===== src/rtl/jpeg_pkg.sv =====
// Shared types and helpers for the JPEG image-buffer writer.
// No logic of its own; imported by the packer and the writer top.
package jpeg_pkg;

   typedef enum logic [1:0] {
      ST_IDLE,
      ST_FILL,
      ST_FLUSH,
      ST_DONE
   } buf_state_e;

   localparam int LINE_BYTES     = 16;
   localparam int WORDS_PER_LINE = 4;

   // One nibble of byte enables per written 32-bit lane, lane 0 lowest.
   function automatic logic [15:0] byte_en_for_words(input logic [2:0] n);
      logic [15:0] m;
      m = '0;
      for (int k = 0; k < WORDS_PER_LINE; k++) begin
         if (3'(k) < n) m[4*k +: 4] = 4'hF;
      end
      return m;
   endfunction

endpackage


===== src/rtl/jpeg_line_packer.sv =====
// Packs 32-bit words into 128-bit lines; a full-line write strobes 1 cycle after lane 3, and a partial write is driven during flush.
// Never stalls the source: it accepts every word the top qualifies with accept_i.
module jpeg_line_packer
   import jpeg_pkg::*;
#(
   parameter int ADDR_W = 16
) (
   input  logic                clk,
   input  logic                resetn,
   input  logic                clear_i,
   input  logic                accept_i,
   input  logic [31:0]         data_i,
   input  logic                flush_i,
   output logic [ADDR_W-3:0]   word_cnt_o,
   output logic                full_o,
   output logic                wr_en_o,
   output logic [ADDR_W-5:0]   wr_addr_o,
   output logic [127:0]        wr_data_o,
   output logic [15:0]         wr_byte_en_o
);

   localparam int WC_W = ADDR_W - 2;

   logic [3:0][31:0]  lane_q, lane_d;
   logic [WC_W-1:0]   wc_q, wc_d;
   logic              full_q, full_d;
   logic              pend_q, pend_d;
   logic [127:0]      fdata_q, fdata_d;
   logic [ADDR_W-5:0] faddr_q, faddr_d;
   logic [127:0]      pdata;

   always_comb begin
      lane_d  = lane_q;
      wc_d    = wc_q;
      full_d  = full_q;
      pend_d  = 1'b0;
      fdata_d = fdata_q;
      faddr_d = faddr_q;
      if (clear_i) begin
         lane_d = '0;
         wc_d   = '0;
         full_d = 1'b0;
      end else if (accept_i) begin
         lane_d[wc_q[1:0]] = data_i;
         wc_d = wc_q + 1'b1;
         if (&wc_q) full_d = 1'b1;
         // Snapshot the completed line so the next word can reuse lane 0 immediately.
         if (wc_q[1:0] == 2'd3) begin
            pend_d  = 1'b1;
            fdata_d = {data_i, lane_q[2:0]};
            faddr_d = wc_q[WC_W-1:2];
         end
      end
   end

   always_ff @(posedge clk or negedge resetn) begin
      if (!resetn) begin
         lane_q  <= '0;
         wc_q    <= '0;
         full_q  <= 1'b0;
         pend_q  <= 1'b0;
         fdata_q <= '0;
         faddr_q <= '0;
      end else begin
         lane_q  <= lane_d;
         wc_q    <= wc_d;
         full_q  <= full_d;
         pend_q  <= pend_d;
         fdata_q <= fdata_d;
         faddr_q <= faddr_d;
      end
   end

   always_comb begin
      pdata = '0;
      for (int k = 0; k < WORDS_PER_LINE; k++) begin
         if (2'(k) < wc_q[1:0]) pdata[32*k +: 32] = lane_q[k];
      end
   end

   always_comb begin
      wr_en_o      = 1'b0;
      wr_addr_o    = '0;
      wr_data_o    = '0;
      wr_byte_en_o = '0;
      if (pend_q) begin
         wr_en_o      = 1'b1;
         wr_addr_o    = faddr_q;
         wr_data_o    = fdata_q;
         wr_byte_en_o = 16'hFFFF;
      end else if (flush_i && (wc_q[1:0] != 2'd0)) begin
         wr_en_o      = 1'b1;
         wr_addr_o    = wc_q[WC_W-1:2];
         wr_data_o    = pdata;
         wr_byte_en_o = byte_en_for_words({1'b0, wc_q[1:0]});
      end
   end

   assign word_cnt_o = wc_q;
   assign full_o     = full_q;

endmodule


===== src/rtl/jpeg_buffer_writer.sv =====
// Writes encoder words into the image buffer as 16-byte lines and reports final size/overflow.
// Full line written 1 cycle after its 4th word; no backpressure, words past capacity are dropped.
module jpeg_buffer_writer
   import jpeg_pkg::*;
#(
   parameter int ADDR_W     = 16,
   parameter int LINE_BYTES = 16
) (
   input  logic                clk,
   input  logic                resetn,
   input  logic                start_in,
   input  logic [31:0]         data_in,
   input  logic                data_valid_in,
   input  logic                image_valid_in,
   output logic                wr_en_out,
   output logic [ADDR_W-5:0]   wr_addr_out,
   output logic [127:0]        wr_data_out,
   output logic [15:0]         wr_byte_en_out,
   output logic [ADDR_W:0]     size_out,
   output logic                done_out,
   output logic                overflow_out,
   output logic                busy_out
);

   localparam int BYTES_PER_WORD = LINE_BYTES / WORDS_PER_LINE;

   buf_state_e        state_q, state_d;
   logic              iv_q;
   logic              ovf_q, ovf_d;
   logic [ADDR_W:0]   size_q, size_d;
   logic              accept, drop, iv_rise;
   logic [ADDR_W-3:0] word_cnt;
   logic              full;

   assign iv_rise = image_valid_in & ~iv_q;

   always_comb begin
      state_d = state_q;
      accept  = 1'b0;
      drop    = 1'b0;
      unique case (state_q)
         ST_IDLE: ;
         ST_FILL: begin
            accept = data_valid_in & ~full;
            drop   = data_valid_in & full;
            if (iv_rise) state_d = ST_FLUSH;
         end
         ST_FLUSH: state_d = ST_DONE;
         ST_DONE:  ;
         default:  state_d = ST_IDLE;
      endcase
      if (start_in) begin
         state_d = ST_FILL;
         accept  = 1'b0;
         drop    = 1'b0;
      end
   end

   always_comb begin
      ovf_d  = start_in ? 1'b0 : (ovf_q | drop);
      size_d = size_q;
      if (start_in) begin
         size_d = '0;
      end else if (state_q == ST_FLUSH) begin
         // Counter wraps to 0 when the buffer is exactly full, so use the full flag.
         size_d = full ? ((ADDR_W+1)'(1) << ADDR_W)
                       : (ADDR_W+1)'(word_cnt) * (ADDR_W+1)'(BYTES_PER_WORD);
      end
   end

   always_ff @(posedge clk or negedge resetn) begin
      if (!resetn) begin
         state_q <= ST_IDLE;
         iv_q    <= 1'b0;
         ovf_q   <= 1'b0;
         size_q  <= '0;
      end else begin
         state_q <= state_d;
         iv_q    <= image_valid_in;
         ovf_q   <= ovf_d;
         size_q  <= size_d;
      end
   end

   jpeg_line_packer #(
      .ADDR_W (ADDR_W)
   ) u_packer (
      .clk          (clk),
      .resetn       (resetn),
      .clear_i      (start_in),
      .accept_i     (accept),
      .data_i       (data_in),
      .flush_i      (state_q == ST_FLUSH),
      .word_cnt_o   (word_cnt),
      .full_o       (full),
      .wr_en_o      (wr_en_out),
      .wr_addr_o    (wr_addr_out),
      .wr_data_o    (wr_data_out),
      .wr_byte_en_o (wr_byte_en_out)
   );

   assign size_out     = size_q;
   assign done_out     = (state_q == ST_DONE);
   assign overflow_out = ovf_q;
   assign busy_out     = (state_q == ST_FILL) || (state_q == ST_FLUSH);

endmodule


===== config.mk =====
export PLATFORM = ihp-sg13g2
export DESIGN_NAME = jpeg_buffer_writer
export DESIGN_NICKNAME = d
export VERILOG_FILES = /design/src/rtl/jpeg_pkg.sv /design/src/rtl/jpeg_line_packer.sv /design/src/rtl/jpeg_buffer_writer.sv
export SDC_FILE = /design/constraint.sdc
export NUM_CORES = 1
export LEC_CHECK = 0
export BUFFER_PORTS_ARGS = -buffer_cell sg13g2_buf_2
export CAP_MARGIN = 30
export CORE_ASPECT_RATIO = 0.6
export CORE_MARGIN = 25
export CORE_UTILIZATION = 56
export CTS_CLUSTER_SIZE = 6
export DETAILED_ROUTE_END_ITERATION = 16
export GPL_TIMING_DRIVEN = 0
export PLACE_DENSITY = 0.81
export SETUP_SLACK_MARGIN = 0.2
export SLEW_MARGIN = 20
export SYNTH_ARGS = -nofsm -noshare
export SYNTH_HDL_FRONTEND = slang
export SYNTH_SLANG_ARGS = --single-unit

===== constraint.sdc =====
create_clock -name clk -period 1.4 [get_ports clk]
set_input_delay 0 -clock clk [delete_from_list [all_inputs] [get_ports clk]]
set_output_delay 0 -clock clk [all_outputs]
set_load 0.03 [all_outputs]

==> flow_metrics.env, run 1 <==
export IMPL_drv_cap=0
export IMPL_synth_compound_area_share_pct=10.6
export IMPL_setup_tns_final_ns=-36.20
export IMPL_vias=13500
export IMPL_drtIter0Drc=1795
export IMPL_dp_slack_ns=-0.860
export IMPL_ios=214
export IMPL_critPathArrivalTime_ns=1.82
export IMPL_place_congestion=0.546
export IMPL_wl_per_cell_um=51.2
export IMPL_synth_seq_cells=271
export IMPL_start_util_pct=56.9
export IMPL_reg2reg_depth=13
export IMPL_yosys_area_share_xor_xnor_pct=0.378
export IMPL_tritoncts="done"
export IMPL_rows=41
export IMPL_yosysWarnings=1
export IMPL_hpwlAfterDp_um=45200
export IMPL_min_to="size_out[3]$_DFFE_PN0P_"
export IMPL_grt_pass1_wl_um=97500
export IMPL_htreeDepth=3
export IMPL_numCtsBuffers=55
export IMPL_worstSetupPathDepth=13
export IMPL_core_area_um2=40500
export IMPL_crit_required_ns=1.58
export IMPL_r2r_start="state_q[1]$_DFFE_PN0P_"
export IMPL_status="complete, but fails checks"
export IMPL_place_area_um2=25900
export IMPL_dieArea_um2=64600
export IMPL_grt_pass1_vias=11500
export IMPL_setup_violations=348
export IMPL_timing_critical_path_mode_cell="buf_8"
export IMPL_ys_types=30
export IMPL_avgViaCountPerCell=7.72
export IMPL_nWellTaps=0
export IMPL_routed_wl_metal4_um=12200
export IMPL_worstHoldStart="start_in"
export IMPL_grt_max_degree=9
export IMPL_finalInstanceArea_um2=36300
export IMPL_hold_class="in2reg"
export IMPL_metal3_wirelength_um=36100
export IMPL_synth_area_leaders="dfrbpq_1, mux2_1, nand2_1"
export IMPL_post_route_drc_count=0
export IMPL_rsz0062_at_grt="yes"
export IMPL_die_w_um=312
export IMPL_crit_path_end_kind="flip-flop"
export IMPL_setup_ws_ns=-0.245
export IMPL_yosysSeqAreaShare_pct=57.6
export IMPL_worstSetupPathType="reg2reg"
export IMPL_antenna_found_initial=0
export IMPL_postSynthAreaPerCell_um2=19.0
export IMPL_fanout_violations=0
export IMPL_crit_slowest_cell="nor4_2"
export IMPL_die_y_um=207
export IMPL_fin_skew_ns=0.00910
export IMPL_area_growth_pct=57.3
export IMPL_drtAntennaViolNets=0
export IMPL_worstSkewPairLatency_ns=0.33
export IMPL_fin_util_pct=89.6
export IMPL_wirelength_um=89500
export IMPL_cts_root_buffer="buf_8"
export IMPL_io_buffers=211
export IMPL_whs_path_depth=6
export IMPL_yosysTopAreaCell="dfrbpq_1"
export IMPL_syn_inst=1214
export IMPL_clkSinkCount=271
export IMPL_fin_nets=1781
export IMPL_p_per_area_nw_per_um2=556
export IMPL_synth_comb_area_leader="simple AND/OR/NAND/NOR gates"
export IMPL_fin_crit_ns=1.64
export IMPL_hold_viol_final=0
export IMPL_synth_top_area_share_pct=57.6
export IMPL_violations="negative setup slack"
export IMPL_detail_route_first_pass_iterations=7
export IMPL_muxShareOfSynthArea_pct=11.1
export IMPL_fmax_ghz=0.608
export IMPL_worstSetupStartpointType="flip-flop"
export IMPL_drive_gt1_share_pct=35.1
export IMPL_r2r_end="u_packer.lane_q[81]$_DFFE_PN0P_"
export IMPL_dp_cells=1553
export IMPL_grt_overflow=0
export IMPL_top_layer="Metal5"
export IMPL_irDropWorstVdd_v=0.0106
export IMPL_tightestPinTransition_ns=0.376
export IMPL_clk_pin_slew_ns=0.03
export IMPL_slew_viol_final=0
export IMPL_clockBufferDepth=3
export IMPL_crit_chain="buf_8, nand3b_1, buf_4, buf_8, buf_8, nor4_2, buf_4, buf_8, buf_16, buf_16, buf_16, nand2_1, a21oi_1"
export IMPL_period_share_pct=117
export IMPL_cp_max_fo=8
export IMPL_grtUsageTotal_pct=13.4
export IMPL_wl_metal2_um=40500
export IMPL_max_stage_delay_ns=0.19
export IMPL_synth_area_um2=23000
export IMPL_cp_top_family="buffers and inverters"
export IMPL_synth_simple_area_share_pct=12.8
export IMPL_diodes=0
export IMPL_relSlewSlack_pct=85.0
export IMPL_r2r_setup_slack_ns=-0.24
export IMPL_leakage_nw=836
export IMPL_cp_num_buf_inv=9
export IMPL_layoutNonFillerInstCount=1746
==> worst max path at each step <==
stage	from	to	slack (ns)
final	state_q[1]$_DFFE_PN0P_	u_packer.lane_q[81]$_DFFE_PN0P_	-0.24
after global routing	state_q[1]$_DFFE_PN0P_	u_packer.lane_q[81]$_DFFE_PN0P_	-0.31
after CTS	state_q[0]$_DFFE_PN0P_	wr_data_out[77]	-0.15
after detailed placement	u_packer.full_o$_DFFE_PN0P_	u_packer.fdata_q[112]$_DFFE_PN0P_	-0.86
after global placement	resetn	u_packer.faddr_q[5]$_DFFE_PN0P_	-2.18
after floorplan	state_q[1]$_DFFE_PN0P_	u_packer.word_cnt_o[8]$_DFFE_PN0P_	0.23
==> flip-flops by register name, indices dropped and copies added, names as in the netlist <==
name	flops
u_packer.word_cnt_o	14
u_packer.fdata_q	128
overflow_out	1
size_out	15
u_packer.faddr_q	12
u_packer.pend_q	1
state_q	2
u_packer.full_o	1
u_packer.lane_q	96
iv_q	1
==> cell type report <==
class | count | area [µm²]
Fill cell | 691 | 4210
Clock inverter | 2 | 16.3
Clock buffer | 57 | 2390
Inverter | 85 | 492
Timing Repair Buffer | 472 | 8800
Sequential cell | 271 | 13300
Tie cell | 2 | 14.5
Multi-Input combinational cell | 742 | 8570
Buffer | 115 | 2690
==> kinds of logic (layout without fill, tap and decap cells) <==
kind of cell    Yosys count  count (layout)
compound gates          239             239
xor+xnor                  6               6
buf+inv                 200             731
flops                   271             271
mux                     141             141
other cells               1               2
simple gates            356             356
==> cell usage after synthesis, drive strengths merged <==
library cell / count
or4: 4
a22oi: 46
nand2b: 41
nand2: 186
a21o: 50
nand4: 1
buf: 115
and4: 1
nor3: 8
nand3: 3
xnor2: 5
or3: 6
mux2: 141
and2: 79
dfrbpq: 271
tielo: 1
inv: 85
nor4: 5
o21ai: 52
a21oi: 91
nor2b: 5
nand3b: 1
or2: 3
xor2: 1
nor2: 13
==> repair_timing <==
item / CTS / global route
setup buffers: 40 / 60
endpoints found under the setup margin: 401 / 404
hold buffers: 34 / 0
resized for setup: 378 / 404
hold endpoints to repair: 131 / 0
pin swaps: 29 / 81
==> where the power goes <==
group          switching [mW]  internal, mW
combinational           0.576         0.499
clock                    2.88          5.43
sequential             0.0898          10.7
==> cell usage in the layout, fill, tap and decap left out, drive strengths merged <==
master and count:
mux2 141, or3 6, nand3 3, nor3 8, a21oi 91, and2 79, tielo 2, dlygate4sd3 34
nor2b 5, xnor2 5, nand3b 1, o21ai 52, and4 1, dfrbpq 271, xor2 1, or2 3
nand2 186, or4 4, nor4 5, nor2 13, a21o 50, inv 87, nand2b 41, buf 610
a22oi 46, nand4 1
==> stage by stage <==
stage	power (mW)	hold slack, ns
4_1_cts	19.5	0.102
2_1_floorplan	11.1	0.0322
3_3_place_gp	11.4	0.0976
5_1_grt	20.3	0.132
6_report	20.2	0.161
3_5_place_dp	11.4	0.0994
==> worst register-to-register path, delay by kind of cell, from the launching register on <==
kind	cells	stage delay [ns]
buf+inv	9	0.81
simple gates	3	0.41
flops	1	0.18
compound gates	1	0.10
==> layer usage <==
metal	vias to the layer above	global-route usage, %
Metal3	1405	21.0
Metal1	5303	-
Metal5	-	0.0896
Metal2	6681	33.5
Metal4	85	0.626
Power figures use the tool's default switching activity.
==> run 2: changes to the inputs <==
Settings changed: CAP_MARGIN 30 to default, CTS_BUF_LIST from default to sg13g2_buf_4 sg13g2_buf_8 sg13g2_buf_16, GPL_TIMING_DRIVEN 0 to default.
==> run 2 against run 1 <==
  * The flow still finishes with violations (negative setup slack)
  * Clock power barely moved
  * Power fell by 0.22%
  * Sequential share of layout area rose by 1.2 points
  * Global-route usage fell by 0.059 points
  * Count of clock-buffer cells in the layout did not move
  * Non-clock buffer count fell by 47
  * Critical path depth fell by 1
  * Hold slack got worse by 0.068 ns
  * Flip-flop and latch count did not move
  * Die area did not move
  * Setup slack got worse by 0.022 ns
  * Design area fell by 3.1%
==> flow_metrics.env, run 2 (synthesis gave the netlist of run 1 again) <==
export IMPL_fin_skew_ns=0.0155
export IMPL_core_area_um2=40500
export IMPL_nWellTaps=0
export IMPL_status="complete, but fails checks"
export IMPL_hpwlAfterDp_um=40400
export IMPL_clkSinkCount=271
export IMPL_fin_crit_ns=1.67
export IMPL_largest_reg_flops=128
export IMPL_hold_class="in2reg"
export IMPL_hold_viol_final=0
export IMPL_relSlewSlack_pct=87.5
export IMPL_grt_pass1_vias=11700
export IMPL_fin_nets=1734
export IMPL_tightestPinTransition_ns=0.313
export IMPL_gr_max_usage_layer="Metal2"
export IMPL_leakage_nw=854
export IMPL_place_congestion=0.551
export IMPL_dp_cells=1508
export IMPL_wl_per_cell_um=49.1
export IMPL_rsz0062_at_grt="yes"
export IMPL_use_metal2_pct=33.5
export IMPL_setup_violations=360
export IMPL_worstSetupPathType="reg2reg"
export IMPL_tritoncts="done"
export IMPL_post_route_drc_count=0
export IMPL_htreeDepth=3
export IMPL_period_share_pct=119
export IMPL_layout_cells_most_common_list="dfrbpq_1, buf_8, mux2_1"
export IMPL_worstSetupStartpointType="flip-flop"
export IMPL_largest_register="u_packer.fdata_q"
export IMPL_use_metal4_pct=1.13
export IMPL_irDropWorstVdd_v=0.00816
export IMPL_layoutNonFillerInstCount=1699
export IMPL_grt_pass1_wl_um=98500
export IMPL_detail_route_first_pass_iterations=5
export IMPL_drtAntennaViolNets=0
export IMPL_critPathArrivalTime_ns=1.86
export IMPL_grt_max_degree=9
export IMPL_n_fill_cell=860
export IMPL_setup_ws_ns=-0.267
export IMPL_vias=13000
export IMPL_numCtsBuffers=55
export IMPL_worstSkewPairLatency_ns=0.33
export IMPL_drtIter0Drc=1520
export IMPL_start_util_pct=56.9
export IMPL_die_w_um=312
export IMPL_io_buffers=211
export IMPL_area_growth_pct=52.5
export IMPL_wl_metal2_um=38500
export IMPL_die_y_um=207
export IMPL_routed_wl_metal4_um=10800
export IMPL_slew_viol_final=0
export IMPL_grtUsageTotal_pct=13.4
export IMPL_avgViaCountPerCell=7.63
export IMPL_wirelength_um=83500
export IMPL_cp_max_fo=8
export IMPL_fin_util_pct=86.8
export IMPL_rows=41
export IMPL_clockBufferDepth=3
export IMPL_grt_overflow=0
export IMPL_r2r_setup_slack_ns=-0.27
export IMPL_clk_pin_slew_ns=0.03
export IMPL_violations="negative setup slack"
export IMPL_total_power_mw=20.1
export IMPL_dieArea_um2=64600
export IMPL_drv_cap=0
export IMPL_metal3_usage_pct=20.4
export IMPL_cts_root_buffer="buf_8"
export IMPL_setup_tns_final_ns=-47.15
export IMPL_drive_gt1_share_pct=38.7
export IMPL_crit_required_ns=1.59
export IMPL_fanout_violations=0
export IMPL_p_per_area_nw_per_um2=573
export IMPL_metal3_wirelength_um=33800
export IMPL_crit_path_end_kind="flip-flop"
export IMPL_diodes=0
export IMPL_ios=214
export IMPL_antenna_found_initial=0
export IMPL_fmax_ghz=0.600
export IMPL_final_common_cell="dfrbpq_1"
-- run 2: cell type report --
class / instances / area (µm²) / area share (%)
tie: 2 / 14.5 / 0.0413
timing repair buffer: 540 / 10000 / 28.6
clock buffer: 57 / 2390 / 6.80
inverter: 85 / 481 / 1.37
clock inverter: 2 / 16.3 / 0.0465
multi-input combinational: 742 / 8910 / 25.4
sequential: 271 / 13300 / 37.8
-- run 2: path summary, 6_finish.rpt --
path                                             startpoint  depth (start not counted)                                 to
setup / recovery                     state_q[0]$_DFFE_PN0P_                         12    u_packer.lane_q[71]$_DFFE_PN0P_
setup reg to reg                     state_q[0]$_DFFE_PN0P_                         12    u_packer.lane_q[71]$_DFFE_PN0P_
hold / removal                                     start_in                          4            size_out[2]$_DFFE_PN0P_
hold reg to reg            u_packer.fdata_q[91]$_DFFE_PN0P_                          1   u_packer.fdata_q[91]$_DFFE_PN0P_
max in group asynchronous                            resetn                          4   u_packer.fdata_q[32]$_DFFE_PN0P_
min in group asynchronous                            resetn                          2  u_packer.fdata_q[111]$_DFFE_PN0P_
-- run 2: layer usage --
layer,vias up,part of all wire (%)
Metal5,-,0.36
Metal4,53,13
Metal3,1284,40
Metal2,6413,46
Metal1,5206,-
-- run 2: critical path: stages (launching register included) --
cell	delay, ns
dfrbpq_2	0.19
buf_2	0.09
buf_2	0.08
nand3b_1	0.12
buf_4	0.13
buf_8	0.08
buf_1	0.08
nor4_2	0.21
buf_8	0.18
buf_1	0.10
buf_2	0.09
nand2_2	0.07
a21oi_2	0.10
-- run 2: what timing repair did --
item,CTS,global route
endpoints found under the setup margin,401,414
setup buffers,62,34
gates resized for setup,444,311
endpoints found under the hold margin,135,0
pin swaps,54,81
hold buffers,36,0
-- run 2: per-stage QoR --
step / instance area [µm²] / setup slack (ns) / hold slack [ns]
after global routing: 35100 / -0.323 / 0.0722
after detailed placement: 25400 / -0.0859 / 0.105
after floorplan: 23100 / 0.232 / 0.0322
after global placement: 25400 / 0.0345 / 0.103
final: 35100 / -0.267 / 0.0927
after CTS: 32400 / -0.0632 / 0.0350
-- run 2: power breakdown --
group	total, mW	internal [mW]	switching, mW
Combinational	1.01	0.449	0.558
Clock	8.31	5.43	2.88
Sequential	10.8	10.7	0.105
Total	20.1	16.6	3.55
==> run 3: changes to the inputs <==
Settings changed: CORE_UTILIZATION 56 to 52, PLACE_DENSITY 0.81 to 0.79, SYNTH_HIERARCHICAL from default to 1.
Clock period 1.4 ns to 1.3 ns, I/O delays scaled along.
==> run 3 against run 2 <==
  * The flow still finishes with violations (negative setup slack)
  * Utilization fell by 5.9 points
  * Cell count fell by 1.0%
  * Flip-flop and latch count did not move
  * Count of clock-buffer cells in the layout did not move
  * Highest routed layer unchanged
  * Sequential share of layout area fell by 1.2 points
  * Global-route usage fell by 2.5 points
  * Critical path type is now reg2out
==> flow_metrics.env, run 3 <==
export IMPL_crit_path_end_kind="output pin"
export IMPL_period_share_pct=124
export IMPL_largest_reg_flops=128
export IMPL_yosysWarnings=4
export IMPL_grt_overflow=0
export IMPL_largest_register="u_packer/fdata_q"
export IMPL_cp_max_fo=5
export IMPL_grt_max_degree=9
export IMPL_io_buffers=211
export IMPL_yosysTopAreaCell="dfrbpq_1"
export IMPL_fin_skew_ns=0.0100
export IMPL_setup_violations=385
export IMPL_tritoncts="done"
export IMPL_timing_critical_path_mode_cell="buf_8"
export IMPL_violations="negative setup slack"
export IMPL_yosysSeqAreaShare_pct=55.8
export IMPL_fin_nets=1713
export IMPL_wirelength_um=71900
export IMPL_layout_cells_most_common_list="dfrbpq_1, mux2_1, buf_8"
export IMPL_ys_types=30
export IMPL_wl_per_cell_um=42.8
export IMPL_worstSetupStartpointType="flip-flop"
export IMPL_hold_viol_final=0
export IMPL_worstSkewPairLatency_ns=0.32
export IMPL_clk_pin_slew_ns=0.03
export IMPL_irDropWorstVdd_v=0.0183
export IMPL_drtAntennaViolNets=0
export IMPL_rows=43
export IMPL_n_fill_cell=1285
export IMPL_max_stage_delay_ns=0.19
export IMPL_area_growth_pct=52.2
export IMPL_vias=11800
export IMPL_hold_class="in2async"
export IMPL_slew_viol_final=0
export IMPL_leakage_nw=1050
export IMPL_synth_area_leaders="dfrbpq_1, mux2_1, a21o_1"
export IMPL_synth_top_area_share_pct=55.8
export IMPL_grtUsageTotal_pct=10.9
export IMPL_nWellTaps=0
export IMPL_hold_ws_ns=0.162
export IMPL_final_common_cell="dfrbpq_1"
export IMPL_crit_required_ns=1.30
export IMPL_drv_cap=0
export IMPL_rsz0062_at_grt="yes"
export IMPL_grt_pass1_wl_um=89400
export IMPL_crit_chain="buf_8, nand2b_2, inv_4, o21ai_1, buf_1, buf_1, buf_2, buf_8, nor3_2, a21o_1, buf_8"
export IMPL_p_per_area_nw_per_um2=585
export IMPL_syn_inst=1159
export IMPL_worstSetupPathType="reg2out"
export IMPL_r2r_setup_slack_ns=-0.24
export IMPL_grt_pass1_vias=11300
export IMPL_htreeDepth=3
export IMPL_status="complete, but fails checks"
export IMPL_synth_most_common_cell="dfrbpq_1"
export IMPL_tightestPinTransition_ns=0.288
export IMPL_fmax_ghz=0.620
export IMPL_drtIter0Drc=996
export IMPL_fin_util_pct=80.9
export IMPL_die_w_um=326
export IMPL_dieArea_um2=70400
export IMPL_synth_area_um2=23800
export IMPL_diodes=0
export IMPL_place_congestion=0.545
export IMPL_antenna_found_initial=0
export IMPL_core_area_um2=44800
export IMPL_detail_route_first_pass_iterations=5
export IMPL_avgViaCountPerCell=7.04
export IMPL_cts_root_buffer="buf_8"
export IMPL_synthTopCellsByCount="dfrbpq_1, mux2_1, and2_1, a21o_1, nor2b_1"
export IMPL_ios=214
export IMPL_die_y_um=216
export IMPL_clockBufferDepth=3
export IMPL_numCtsBuffers=55
export IMPL_synth_top_flop_cell="dfrbpq_1"
export IMPL_post_route_drc_count=0
export IMPL_relSlewSlack_pct=88.5
export IMPL_crit_slowest_cell="dfrbpq_2"
export IMPL_fanout_violations=0
export IMPL_postSynthAreaPerCell_um2=20.5
export IMPL_critPathArrivalTime_ns=1.61
export IMPL_fin_crit_ns=1.61
export IMPL_start_util_pct=53.2
export IMPL_drive_gt1_share_pct=34.2
export IMPL_hpwlAfterDp_um=39500
export IMPL_synth_seq_cells=271
export IMPL_setup_ws_ns=-0.312
export IMPL_clkSinkCount=271
-- run 3: changes by cell type after synthesis, sizes merged, moves of 17 or more --
cell	change
nand2b	-38
nand2	-135
o21ai	+18
a21o	+27
inv	-43
nand3	+32
nand3b	+17
mux2	+70
and2	+25
a21oi	-38
nor2b	+66
a22oi	-46
-- run 3: kinds of logic after synthesis --
logic type	count (synthesis)	synth area share, %
AO/OA/AOI/OAI	200	8.80
XOR/XNOR	4	0.244
buffers and inverters	150	6.86
flip-flops	271	55.8
multiplexers	211	16.1
other	1	0.0305
AND/OR/NAND/NOR	322	12.2
-- run 3: critical path: cells and delay by family (launching register included) --
kind / cells / cell delay, ns
flops: 1 / 0.19
compound gates: 2 / 0.29
buf+inv: 7 / 0.59
simple gates: 2 / 0.21
-- run 3: cell type report --
cell class | count | area, µm² | share of cell area, %
inverters | 42 | 247 | 0.681
tie cells | 2 | 14.5 | 0.0401
repair buffers | 567 | 11100 | 30.5
flip-flops and latches | 271 | 13300 | 36.7
clock buffers | 57 | 2390 | 6.59
multi-input cells | 737 | 9210 | 25.4
clock inverters | 6 | 38.1 | 0.105
-- run 3: repair_timing --
item                                    CTS  global route
setup buffers                            81            23
hold endpoints to repair                131             0
endpoints found under the setup margin  407           422
gates resized for setup                 427           233
hold buffers                             34             0
gates cloned                              0             0
pin swaps                                83            54
-- run 3: report_power, final --
group          switching (mW)  internal, mW  total [mW]
combinational           0.507         0.433       0.941
sequential             0.0597          11.4        11.5
clock                    2.93          5.86        8.78
-- run 3: metrics by stage --
step | cells | TNS (ns) | area [µm²] | total power [mW] | setup slack [ns]
6_report | 1682 | -55.13 | 36200 | 21.2 | -0.312
3_5_place_dp | 1481 | -0.182 | 26600 | 12.1 | -0.0170
5_1_grt | 1682 | -84.72 | 36200 | 21.5 | -0.382
3_3_place_gp | 1481 | 0 | 26600 | 12.1 | 0.00699
4_1_cts | 1659 | -15.27 | 33900 | 20.8 | -0.191
2_1_floorplan | 1160 | 0 | 24100 | 11.8 | 0.0151
-- run 3: worst paths after layout --
path / from / endpoint / cells after the start
worst max-delay path: state_q[0]$_DFFE_PN0P_ / wr_addr_out[2] / 11
worst min-delay path: resetn / u_packer/faddr_q[4]$_DFFE_PN0P_ / 2
worst max register to register: state_q[1]$_DFFE_PN0P_ / state_q[0]$_DFFE_PN0P_ / 18
worst min register to register: size_out[8]$_DFFE_PN0P_ / size_out[8]$_DFFE_PN0P_ / 2
max in group asynchronous: resetn / u_packer/faddr_q[6]$_DFFE_PN0P_ / 4
min in group clk: image_valid_in / iv_q$_DFF_PN0_ / 2
-- run 3: per-layer routing --
metal   vias to the layer above  wire length, µm  global-route usage, %
Metal5                        -               49                      0
Metal3                      692            29100                   17.0
Metal4                       18             5290                  0.600
Metal1                     5198                -                      -
Metal2                     5940            37500                   27.3
